==> src/rtl/level_prefix_decoder.sv <==
// CAVLC level decoder: reads a zero-run prefix and suffix from a bit FIFO and rebuilds levelCode/level.
// Define LEVEL_DEC_ESCAPE_EN to decode the prefix-14/15 escape codes; otherwise a 14-zero prefix is an error.
module level_prefix_decoder #(
  parameter int data_length = 12
) (
  input  logic                          clk,
  input  logic                          rst,
  input  logic                          start,
  input  logic [2:0]                    suffix_len,
  input  logic                          first_adj,
  input  logic                          fifo_empty,
  input  logic                          fifo_data,
  output logic                          fifo_pop,
  output logic                          finish,
  output logic                          error,
  output logic [4:0]                    level_prefix,
  output logic [data_length:0]          level_code,
  output logic signed [data_length:0]   level
);

  localparam int LW = data_length + 1;

`ifdef LEVEL_DEC_ESCAPE_EN
  localparam logic [3:0] MAX_PREFIX = 4'd15;
`else
  localparam logic [3:0] MAX_PREFIX = 4'd13;
`endif

  typedef enum logic [2:0] {S_IDLE, S_PREFIX, S_SUFFIX, S_CALC, S_DONE} state_t;

  state_t        r_state;
  state_t        w_next;
  logic [2:0]    r_suffix_len;
  logic          r_first_adj;
  logic [3:0]    r_prefix;
  logic [11:0]   r_suffix;
  logic [3:0]    r_suffix_cnt;
  logic [3:0]    r_suffix_size;
  logic [3:0]    w_suffix_size;
  logic          w_escape_add;
  logic [LW-1:0] w_code;
  logic [LW:0]   w_mag;
  logic [LW-1:0] w_level;

  assign fifo_pop = !rst && ((r_state == S_PREFIX) || (r_state == S_SUFFIX)) && !fifo_empty;
  assign finish   = (r_state == S_DONE);

  // NOTE: every signal written in an always_comb gets a default first, so no path can infer a latch.
  always_comb begin
    w_suffix_size = {1'b0, r_suffix_len};
    w_escape_add  = 1'b0;
`ifdef LEVEL_DEC_ESCAPE_EN
    if (r_prefix == 4'd15) begin
      w_suffix_size = 4'd12;
    end else if ((r_prefix == 4'd14) && (r_suffix_len == 3'd0)) begin
      w_suffix_size = 4'd4;
    end
    w_escape_add = (r_prefix == 4'd15) && (r_suffix_len == 3'd0);
`endif
  end

  always_comb begin
    w_code = (LW'(r_prefix) << r_suffix_len) + LW'(r_suffix)
           + (w_escape_add ? LW'(15) : LW'(0))
           + (r_first_adj  ? LW'(2)  : LW'(0));
    // Even codes map to positive levels, odd codes to negative ones.
    w_mag   = w_code[0] ? ({1'b0, w_code} + 1'b1) >> 1 : ({1'b0, w_code} + 2'd2) >> 1;
    w_level = w_code[0] ? -w_mag[LW-1:0] : w_mag[LW-1:0];
  end

  always_comb begin
    w_next = r_state;
    case (r_state)
      S_IDLE:   if (start) w_next = S_PREFIX;
      S_PREFIX: begin
        if (fifo_pop) begin
          if (fifo_data)                    w_next = (w_suffix_size == 4'd0) ? S_CALC : S_SUFFIX;
          else if (r_prefix == MAX_PREFIX)  w_next = S_DONE;
        end
      end
      S_SUFFIX: if (fifo_pop && ((r_suffix_cnt + 4'd1) == r_suffix_size)) w_next = S_CALC;
      S_CALC:   w_next = S_DONE;
      S_DONE:   w_next = S_IDLE;
      default:  w_next = S_IDLE;
    endcase
  end

  // NOTE: sequential state uses non-blocking assignments so all registers update together at the edge.
  always_ff @(posedge clk) begin
    if (rst) begin
      r_state       <= S_IDLE;
      r_suffix_len  <= '0;
      r_first_adj   <= 1'b0;
      r_prefix      <= '0;
      r_suffix      <= '0;
      r_suffix_cnt  <= '0;
      r_suffix_size <= '0;
      error         <= 1'b0;
      level_prefix  <= '0;
      level_code    <= '0;
      level         <= '0;
    end else begin
      r_state <= w_next;
      case (r_state)
        S_IDLE: begin
          if (start) begin
            r_suffix_len <= suffix_len;
            r_first_adj  <= first_adj;
            r_prefix     <= '0;
            r_suffix     <= '0;
            r_suffix_cnt <= '0;
          end
        end
        S_PREFIX: begin
          if (fifo_pop) begin
            if (fifo_data) begin
              r_suffix_size <= w_suffix_size;
            end else if (r_prefix == MAX_PREFIX) begin
              error        <= 1'b1;
              level_prefix <= 5'(r_prefix) + 5'd1;
              level_code   <= '0;
              level        <= '0;
            end else begin
              r_prefix <= r_prefix + 4'd1;
            end
          end
        end
        S_SUFFIX: begin
          if (fifo_pop) begin
            r_suffix     <= {r_suffix[10:0], fifo_data};
            r_suffix_cnt <= r_suffix_cnt + 4'd1;
          end
        end
        S_CALC: begin
          error        <= 1'b0;
          level_prefix <= 5'(r_prefix);
          level_code   <= w_code;
          level        <= $signed(w_level);
        end
        default: ;
      endcase
    end
  end

endmodule

==> config.mk <==
export PLATFORM = ihp-sg13g2
export DESIGN_NAME = level_prefix_decoder
export DESIGN_NICKNAME = d
export VERILOG_FILES = /design/src/rtl/level_prefix_decoder.sv
export SDC_FILE = /design/constraint.sdc
export NUM_CORES = 1
export LEC_CHECK = 0
export BUFFER_PORTS_ARGS = -buffer_cell sg13g2_buf_2
export CAP_MARGIN = 20
export CORE_MARGIN = 22
export CORE_UTILIZATION = 38
export DETAILED_ROUTE_END_ITERATION = 16
export MAX_ROUTING_LAYER = Metal4
export PLACE_DENSITY_LB_ADDON = 0.3
export SLEW_MARGIN = 20
export SYNTH_ARGS = -nofsm -noshare
export SYNTH_HDL_FRONTEND = slang
export SYNTH_SLANG_ARGS = --single-unit
==> constraint.sdc <==
create_clock -name clk -period 2.5 [get_ports clk]
set_clock_uncertainty 0.05 [all_clocks]
set_input_delay 0.25 -clock clk [delete_from_list [all_inputs] [get_ports clk]]
set_output_delay 0.25 -clock clk [all_outputs]
set_load 0.02 [all_outputs]
==> flow_summary.ini, run 1 <==
[final_layout]
area_growth_pct = 21.8
layout.cells.non_filler = 684
drive_gt1_share_pct = 12.7
multi_input_area_um2 = 4180
fillCellCount = 1209
antennaDiodeCount = 0
fin_util_pct = 47.2
stdcell_area_um2 = 9390
seqCellArea_um2 = 3000
fin_nets = 692

[route]
metal2Wirelength_um = 7920
drtIter0Drc = 215
ant_nets = 0
top_layer = Metal4
wl_metal4_um = 678
drt-total-wl_um = 15300
drc = 0
viasPerCell = 5.90
dr_wl_metal3_um = 6730
wl_per_cell_um = 22.4
vias = 4033
drt-pass1-iter-count = 4

[global_route]
grtUsageTotal_pct = 8.38
antenna_found_initial = 0
grt_max_degree = 17
overflow = 0
grt_first_pass_wirelength_um = 24000
grt_pass1_vias = 3968

[logic_synthesis]
ys_ff_latch = 61
syn_inst = 540
avgSynthCellArea_um2 = 14.3
yosys_warnings = 1
yosys_most_used_dff = dfrbpq_1
synth.distinct_cells = 36
ys_seq_area_share_pct = 38.8
netlist_area_um2 = 7710

[floorplan]
die_y_um = 186
ioPinCount = 43
core_area_um2 = 19900
nWellTaps = 0
die-area_um2 = 34800
die_w_um = 186
start_util_pct = 38.8
row_count = 37

[sta]
slew_violations = 0
min_period_over_period_pct = 94.1
tightest_slew_ps = 456
setup_slack_ps = 147
rsz0062_at_grt = yes
hold_viol = 0
drv_fanout = 1
setup_violations = 0
max_freq_mhz = 425
finalCriticalPeriod_ps = 2350
slew_headroom_pct = 81.8

[power]
p_sw_mw = 0.582
ir_drop_mv = 6.58
power.internal_mw = 2.42
p_sw_share_pct = 19.4
p_per_area_nw_per_um2 = 320
power_mw = 3.00
power_frac_clock_pct = 44.3
seqPwrFrac_pct = 45.8
combPwrFrac_pct = 9.9
power_leakage_nw = 702

[placement]
port_buffers = 42
post_dp_cell_area_um2 = 8400
dp_hpwl_um = 12000
dp_slack_ps = -7.13
dp.cells = 641
gp_congestion = 0.601

[critical_path]
cp_max_fo = 7
critPathKind = reg -> reg
startpoint_type = flop
path_cells = mux2_2, a22oi_1, xor2_1, a21oi_1, a22oi_1, a21o_2, a221oi_1, buf_2, nor3_1, or3_1, nand4_1, buf_2, a221oi_1, a21o_1
cpPeakStageDelay_ps = 240
crit_path_end_kind = flop
cp_slowest_cell = dfrbpq_2
worstPathArrival_ps = 2480
required_ps = 2630

[cts]
cts_tree = built
htreeDepth = 4
root_buffer = buf_8
clk-insertion-delay-late_ps = 290
clkSlewWorstSetupHoldPaths_ps = 30
numCtsBuffers = 17
cts_sinks = 61
ctsLongestPathBuffers = 2

[status]
status = finished with violations
violations = fanout limit

[min_path]
hold_class = in -> reg

[run]
drv_cap = 0
## what timing repair did
item | in CTS | in global routing
hold buffers | 0 | 0
endpoints found under the setup margin | 0 | 7
gates resized for setup | 0 | 16
setup buffers | 0 | 23
## kinds of logic after synthesis
kind of cell	count (synthesis)	synth area share [%]
AOI/OAI and AO/OA	128	16.8
xor gates and xnor gates	37	6.97
buffers and inverters	64	7.27
DFF	61	38.8
muxes	8	2.19
other	1	0.0942
and+or+nand+nor	241	27.9
## power groups by stage
stage / combinational, mW / sequential [mW] / clock (mW)
final: 0.296 / 1.38 / 1.33
after global routing: 0.332 / 1.38 / 1.39
after global placement: 0.281 / 1.38 / 0
after detailed placement: 0.285 / 1.38 / 0
after CTS: 0.286 / 1.37 / 1.35
after floorplan: 0.238 / 1.37 / 0
## worst max-delay path, delay by kind of cell, from the launching register on
kind                      cells  cell delay [ps]
AOI/OAI and AO/OA             7              880
and+or+nand+nor               3              390
DFF                           1              240
xor gates and xnor gates      1              230
buffers and inverters         2              230
muxes                         1              220
## metal layers
| metal | up-vias | GRT usage (%) |
|---|---|---|
| Metal1 | 2137 | - |
| Metal2 | 1790 | 15.5 |
| Metal3 | 106 | 9.32 |
| Metal4 | 0 | 0.0659 |
| Metal5 | - | - |
## path summary, 6_finish.rpt
check                               start                            to  slack (ps)  cells after the start
min reg2reg  level_prefix[4]$_SDFFE_PP0P_  level_prefix[4]$_SDFFE_PP0P_         220                      1
max reg2reg  r_suffix_len[0]$_SDFFE_PP0P_        level[11]$_SDFFE_PP0P_         150                     14
min                             first_adj      r_first_adj$_SDFFE_PP0P_          90                      3
max          r_suffix_len[0]$_SDFFE_PP0P_        level[11]$_SDFFE_PP0P_         150                     14
## through the flow
stage,hold slack [ps],setup TNS [ps]
after floorplan,242,0
after global placement,215,0
after detailed placement,218,-7.13
after CTS,83.4,0
after global routing,81.0,-38.9
final,87.1,0
## synth_stat cells (9+ instances only)
cell type | instances | area (um^2)
a21oi_1 | 54 | 490
a21o_1 | 9 | 114
nand2_1 | 56 | 406
nor3_1 | 15 | 136
o21ai_1 | 33 | 299
nand3_1 | 34 | 308
nand2b_1 | 10 | 90.7
xnor2_1 | 30 | 435
nand3b_1 | 10 | 127
a221oi_1 | 12 | 174
nor2_1 | 52 | 377
inv_1 | 14 | 76.2
nor2b_1 | 12 | 109
a22oi_1 | 20 | 217
buf_1 | 37 | 269
dfrbpq_1 | 61 | 2990
and2_1 | 13 | 118
## state kept, by name, summed over array words and instances, names as in the netlist
| signal | flops |
|---|---|
| error | 1 |
| level | 13 |
| level_code | 12 |
| level_prefix | 5 |
| r_first_adj | 1 |
| r_prefix | 4 |
| r_state | 3 |
| r_suffix | 12 |
| r_suffix_cnt | 4 |
| r_suffix_len | 3 |
| r_suffix_size | 3 |
## layout make-up
cell class | instances | area share (%)
clock buffer | 17 | 7.98
clock inverter | 3 | 0.174
inverter | 15 | 0.908
multi-input combinational | 414 | 44.5
sequential | 61 | 31.9
tie | 61 | 4.72
timing repair buffer | 113 | 9.80
## cells in the final DEF (no fill, tap or decap), types with 10 or more instances in the layout
cell type,count
a21oi_1,53
a221oi_1,12
a22oi_1,20
and2_1,13
buf_1,66
buf_16,16
buf_2,46
dfrbpq_1,56
inv_1,16
nand2_1,56
nand2b_1,10
nand3_1,34
nand3b_1,10
nor2_1,52
nor2b_1,12
nor3_1,14
o21ai_1,33
tiehi,61
xnor2_1,30
Power figures use the tool's default switching activity.
==> run 2, diff against run 1 <==
--- a/config.mk
+++ b/config.mk
@@ -5,9 +5,10 @@
 export SDC_FILE = /design/constraint.sdc
 export NUM_CORES = 1
 export LEC_CHECK = 0
+export ABC_AREA = 1
 export BUFFER_PORTS_ARGS = -buffer_cell sg13g2_buf_2
 export CAP_MARGIN = 20
-export CORE_MARGIN = 22
+export CORE_MARGIN = 20
 export CORE_UTILIZATION = 38
 export DETAILED_ROUTE_END_ITERATION = 16
 export MAX_ROUTING_LAYER = Metal4
==> run 2 against run 1 <==
Compared with the run above:
- critical path depth grew 6
- critical endpoint is now level[10]$_SDFFE_PP0P_
- sequential share of layout area is 4.4 points higher
- hold slack got worse by 16 ps
- die area is 8.8% lower
- first-iteration DRC count is 31% lower
- count of clock-buffer cells in the layout unchanged
- sequential cell count is the same
- register-to-register slack gained 80 ps
- sequential power grew 20%
- the flow still finishes with violations (fanout limit)
- combinational power rose to 3.4 times the previous value
- synthesized area is 6.1% lower
==> flow_summary.ini, run 2 <==
[final_layout]
layout_common_cells = 94 x nand2_1, 61 x tiehi, 60 x a21oi_1, 60 x dfrbpq_1, 55 x nor2_1
regMostFlops = level
antennaDiodeCount = 0
area_growth_pct = 13.6
final_common_cell = nand2_1
layout.cells.non_filler = 644
stdcell_area_um2 = 8220
drive_gt1_share_pct = 15.1
largest_reg_flops = 13
fin_nets = 652
reg_top3 = level (13), level_code (12), r_suffix (12)

[sta]
setup_violations = 0
tightest_slew_ps = 344
slew_violations = 0
max_freq_mhz = 440
hold_viol = 0
hold_ws_ps = 71.3
fin_tns_setup_ps = 0
min_period_over_period_pct = 90.9
finalCriticalPeriod_ps = 2270
rsz0062_at_grt = no
slew_headroom_pct = 86.3
drv_fanout = 1

[cts]
ctsLongestPathBuffers = 2
htreeDepth = 4
cts-resized-gates = 0
clkSlewWorstSetupHoldPaths_ps = 30
root_buffer = buf_4
ctsHoldBuffers = 0
cts_sinks = 61
cts_setup_buffers = 0
numCtsBuffers = 17
clk-insertion-delay-late_ps = 340
cts_tree = built

[placement]
dp_hpwl_um = 9900
dp.cells = 624
post_dp_cell_area_um2 = 7810
gp_congestion = 0.626
port_buffers = 42

[logic_synthesis]
yosys.area.top_type = dfrbpq_1
netlist_area_um2 = 7240
yosys_most_used_dff = dfrbpq_1
yosysMostFrequentCell = nand2_1
syn_inst = 523
ys_top_cells_by_count = 94 x nand2_1, 61 x dfrbpq_1, 60 x a21oi_1
yosys.area.top_type_share_pct = 41.3
yosys_warnings = 1
ys_seq_area_share_pct = 41.3
ys_ff_latch = 61
synth.distinct_cells = 35
synthTopCellsByArea = dfrbpq_1 41%, nand2_1 9.4%, a21oi_1 7.5%, nor2_1 5.5%, nand3_1 4.4%
avgSynthCellArea_um2 = 13.8

[route]
viasPerCell = 5.46
drt-pass1-iter-count = 4
drtIter0Drc = 149
drt-total-wl_um = 12400
drc = 0
vias = 3515
ant_nets = 0
wl_per_cell_um = 19.2

[floorplan]
die_w_um = 178
nWellTaps = 0
core_area_um2 = 18200
die-area_um2 = 31700
row_count = 35
ioPinCount = 43
start_util_pct = 39.7
die_y_um = 178

[critical_path]
critPathKind = reg -> reg
startpoint_type = flop
crit_path_end_kind = flop
worstReg2RegEnd = level[10]$_SDFFE_PP0P_
required_ps = 2670
cp_max_fo = 6
worstPathArrival_ps = 2440
reg2reg_slack_ps = 230
regToRegStartpoint = r_suffix_len[1]$_SDFFE_PP0P_
worst-r2r-cell-count = 20

[min_path]
min_to = r_first_adj$_SDFFE_PP0P_
hold_depth = 3
worstHoldStart = first_adj
hold_class = in -> reg

[status]
status = finished with violations
violations = fanout limit

[run]
drv_cap = 0

[global_route]
overflow = 0
grtUsageTotal_pct = 7.68
grt_pass1_vias = 3425
grt_first_pass_wirelength_um = 20000
antenna_found_initial = 0
grt_max_degree = 17

[power]
p_per_area_nw_per_um2 = 418
ir_drop_mv = 14.2
power_leakage_nw = 654
## run 2: cell count changes in the layout (fill, tap and decap cells not counted), moves of 14 or more
cell	delta
buf_16	-16
a22oi_1	-15
nand2_2	+21
inv_1	+34
nand2_1	+38
buf_1	-40
buf_8	+14
## run 2: report_power, final
group	switching (mW)	internal, mW	total (mW)
Combinational	0.652	0.364	1.02
Clock	0.291	0.486	0.777
Sequential	0.0996	1.55	1.65
Total	1.04	2.40	3.44
## run 2: worst max-delay path, stage by stage (launching register included)
cell	delay (ps)
dfrbpq_1	250
buf_1	170
nand3_1	160
nand3_1	90
xor2_1	150
xnor2_1	120
o21ai_1	160
nand2_2	80
nand2_2	50
nand2_2	50
nand2_2	40
xor2_1	210
nand2_2	90
nor2_2	90
nand2_2	80
nor2_2	80
nand2_2	60
nand2_2	50
nor2_2	40
nor2b_2	50
a21oi_2	50
## run 2: cells by family (layout without fill, tap and decap cells)
logic type                Yosys count  after routing  share of synthesized area [%]
AOI/OAI and AO/OA                 105            105                           13.6
other                               1             61                          0.100
DFF                                61             61                           41.3
buffers and inverters              78            139                           10.3
and+or+nand+nor                   246            246                           28.2
xor gates and xnor gates           32             32                           6.42
## run 2: how the worst max path moves through the flow
stage / start / end / slack (ps) / depth (start not counted)
floorplan: r_suffix_len[0]$_SDFFE_PP0P_ / level[11]$_SDFFE_PP0P_ / 510 / 20
global placement: r_suffix_len[0]$_SDFFE_PP0P_ / level[11]$_SDFFE_PP0P_ / 250 / 20
detailed placement: r_suffix_len[0]$_SDFFE_PP0P_ / level[9]$_SDFFE_PP0P_ / 190 / 17
CTS: r_suffix_len[0]$_SDFFE_PP0P_ / level[9]$_SDFFE_PP0P_ / 170 / 17
global route: r_suffix_len[1]$_SDFFE_PP0P_ / level[9]$_SDFFE_PP0P_ / 10 / 17
finish: r_suffix_len[1]$_SDFFE_PP0P_ / level[10]$_SDFFE_PP0P_ / 230 / 20
## run 2: layout make-up
cell class	instances	area, um^2
clock inverters	3	16.3
fillers	1144	10000
inverters	51	319
tie cells	61	443
clock buffers	17	392
flip-flops and latches	61	2990
multi-input cells	383	3490
repair buffers	68	570
## run 2: through the flow
stage | worst slack, ps | util [%] | total power [mW]
detailed placement | 194 | 42.9 | 2.67
global placement | 255 | 42.9 | 2.65
global route | 12.8 | 45.1 | 3.65
finish | 226 | 45.1 | 3.44
floorplan | 513 | - | 2.51
CTS | 172 | 45.1 | 3.47
## run 2: routing by layer
layer	vias up	global-route usage, %	routed length (um)
Metal1	1918	-	-
Metal2	1508	14.2	6700
Metal3	89	8.58	5240
Metal4	0	0	448
Metal5	-	-	0
==> run 3, diff against run 2 <==
--- a/config.mk
+++ b/config.mk
@@ -10,6 +10,7 @@
 export CAP_MARGIN = 20
 export CORE_MARGIN = 20
 export CORE_UTILIZATION = 38
+export CTS_BUF_LIST = sg13g2_buf_8
 export DETAILED_ROUTE_END_ITERATION = 16
 export MAX_ROUTING_LAYER = Metal4
 export PLACE_DENSITY_LB_ADDON = 0.3
==> constraint.sdc (replaced) <==
create_clock -name clk -period 1.95 [get_ports clk]
set_clock_uncertainty 0.05 [all_clocks]
set_input_delay 0.195 -clock clk [delete_from_list [all_inputs] [get_ports clk]]
set_output_delay 0.195 -clock clk [all_outputs]
set_load 0.02 [all_outputs]
==> run 3 against run 2 <==
Compared with the run above:
- the run ends with fanout limit, setup timing unresolved
- register-to-register slack worse by 400 ps
- power up 37%
- non-clock buffer count is 79 higher
- clock power rose by 38%
- combinational power grew 53%
- sequential cell count did not move
- worst setup slack got worse by 400 ps
==> flow_summary.ini, run 3 (same netlist as run 2, synthesis figures left out) <==
[route]
metal2Wirelength_um = 7530
wl_metal4_um = 568
vias = 3798
drt-total-wl_um = 13600
viasPerCell = 5.17
ant_nets = 0
dr_wl_metal3_um = 5460
drc = 0
drtIter0Drc = 127
wl_per_cell_um = 18.4
drt-pass1-iter-count = 4

[critical_path]
worst-r2r-cell-count = 18
worstPathArrival_ps = 2180
startpoint_type = flop
crit_path_end_kind = flop
cp_max_fo = 5
critPathKind = reg -> reg
required_ps = 2000

[sta]
hold_viol = 0
fin_tns_setup_ps = -1400
rsz0062_at_grt = yes
drv_fanout = 1
max_freq_mhz = 471
finalCriticalPeriod_ps = 2130
setup_slack_ps = -175
setup_violations = 12
min_period_over_period_pct = 109
hold_ws_ps = 105
tightest_slew_ps = 290
slew_headroom_pct = 88.4
slew_violations = 0

[floorplan]
die_y_um = 178
ioPinCount = 43
nWellTaps = 0
start_util_pct = 39.7
die_w_um = 178
die-area_um2 = 31700
core_area_um2 = 18200
row_count = 35

[cts]
ctsLongestPathBuffers = 2
cts_sinks = 61
ctsHoldBuffers = 0
root_buffer = buf_8
clkSlewWorstSetupHoldPaths_ps = 30
numCtsBuffers = 17
htreeDepth = 4
clk-insertion-delay-late_ps = 220
cts_tree = built

[final_layout]
drive_gt1_share_pct = 17.6
layout.cells.non_filler = 735
final_common_cell = buf_1
reg_top3 = level (13), level_code (12), r_suffix (12)
stdcell_area_um2 = 8970
antennaDiodeCount = 0
regMostFlops = level
layout_common_cells = 94 x buf_1, 80 x nand2_1, 61 x inv_1, 61 x tiehi, 60 x dfrbpq_1
fin_util_pct = 49.2
largest_reg_flops = 13
area_growth_pct = 24.0
fin_nets = 731

[placement]
dp_slack_ps = -171
dp_hpwl_um = 10400
dp.cells = 682
gp_congestion = 0.625
post_dp_cell_area_um2 = 8250
port_buffers = 42

[run]
drv_cap = 0

[min_path]
hold_depth = 2
hold_class = in -> reg

[global_route]
grt_max_degree = 17
overflow = 0
grt_pass1_vias = 3718
grtUsageTotal_pct = 8.28
antenna_found_initial = 0
grt_first_pass_wirelength_um = 21700

[power]
p_per_area_nw_per_um2 = 527
power_leakage_nw = 616
power_mw = 4.73
ir_drop_mv = 13.2

[status]
status = finished with violations
violations = fanout limit, setup timing
[run 3: cell types whose count changed in the layout (fill, tap and decap cells not counted), moves of 2 or more]
cell	previous run	this run
buf_2	42	52
nand2_1	94	80
buf_1	26	94
nand2_2	21	35
nor2b_2	2	4
nor2_1	55	52
inv_1	50	61
nor2_2	5	8
nor2b_1	7	5
[run 3: layout make-up]
type	count	area, um^2
timing repair buffer	147	1170
tie	61	443
fill	1110	9250
clock inverter	15	81.6
sequential	61	2990
clock buffer	17	401
inverter	51	321
multi-input combinational	383	3570
[run 3: repair_timing]
action | 4_1_cts | 5_1_grt
pin swaps | 17 | 16
gates resized for setup | 18 | 9
setup buffers | 13 | 10
endpoints found under the setup margin | 10 | 16
[run 3: report_power, final]
part | internal, mW | switching [mW]
Combinational | 0.626 | 0.933
Sequential | 1.98 | 0.119
Clock | 0.656 | 0.409
[run 3: routing by layer]
layer	vias up	part of all wire (%)	track usage (%)
Metal3	89	40	8.83
Metal4	0	4.2	0
Metal2	1615	56	15.8
Metal5	-	0	-
Metal1	2094	-	-
[run 3: worst max-delay path: stages (launching register included)]
cell and delay [ps]:
dfrbpq_2 280, nand2_2 100, nand2_2 40, nand3_1 110, xnor2_1 140, buf_2 110
xor2_1 120, nor2b_2 130, nor2b_2 120, nor2b_2 130, and2_2 120, nand2_2 60
nor2_2 90, nand3_1 140, nor2_2 80, nand2_2 60, nand2_2 40, nand2_2 50
a21oi_2 50
[run 3: final timing paths]
check | from | end | slack (ps)
max | r_suffix_len[0]$_SDFFE_PP0P_ | level[11]$_SDFFE_PP0P_ | -180
max reg2reg | r_suffix_len[0]$_SDFFE_PP0P_ | level[11]$_SDFFE_PP0P_ | -180
min | rst | r_prefix[3]$_SDFFE_PP0P_ | 110
min reg2reg | level_prefix[4]$_SDFFE_PP0P_ | level_prefix[4]$_SDFFE_PP0P_ | 240
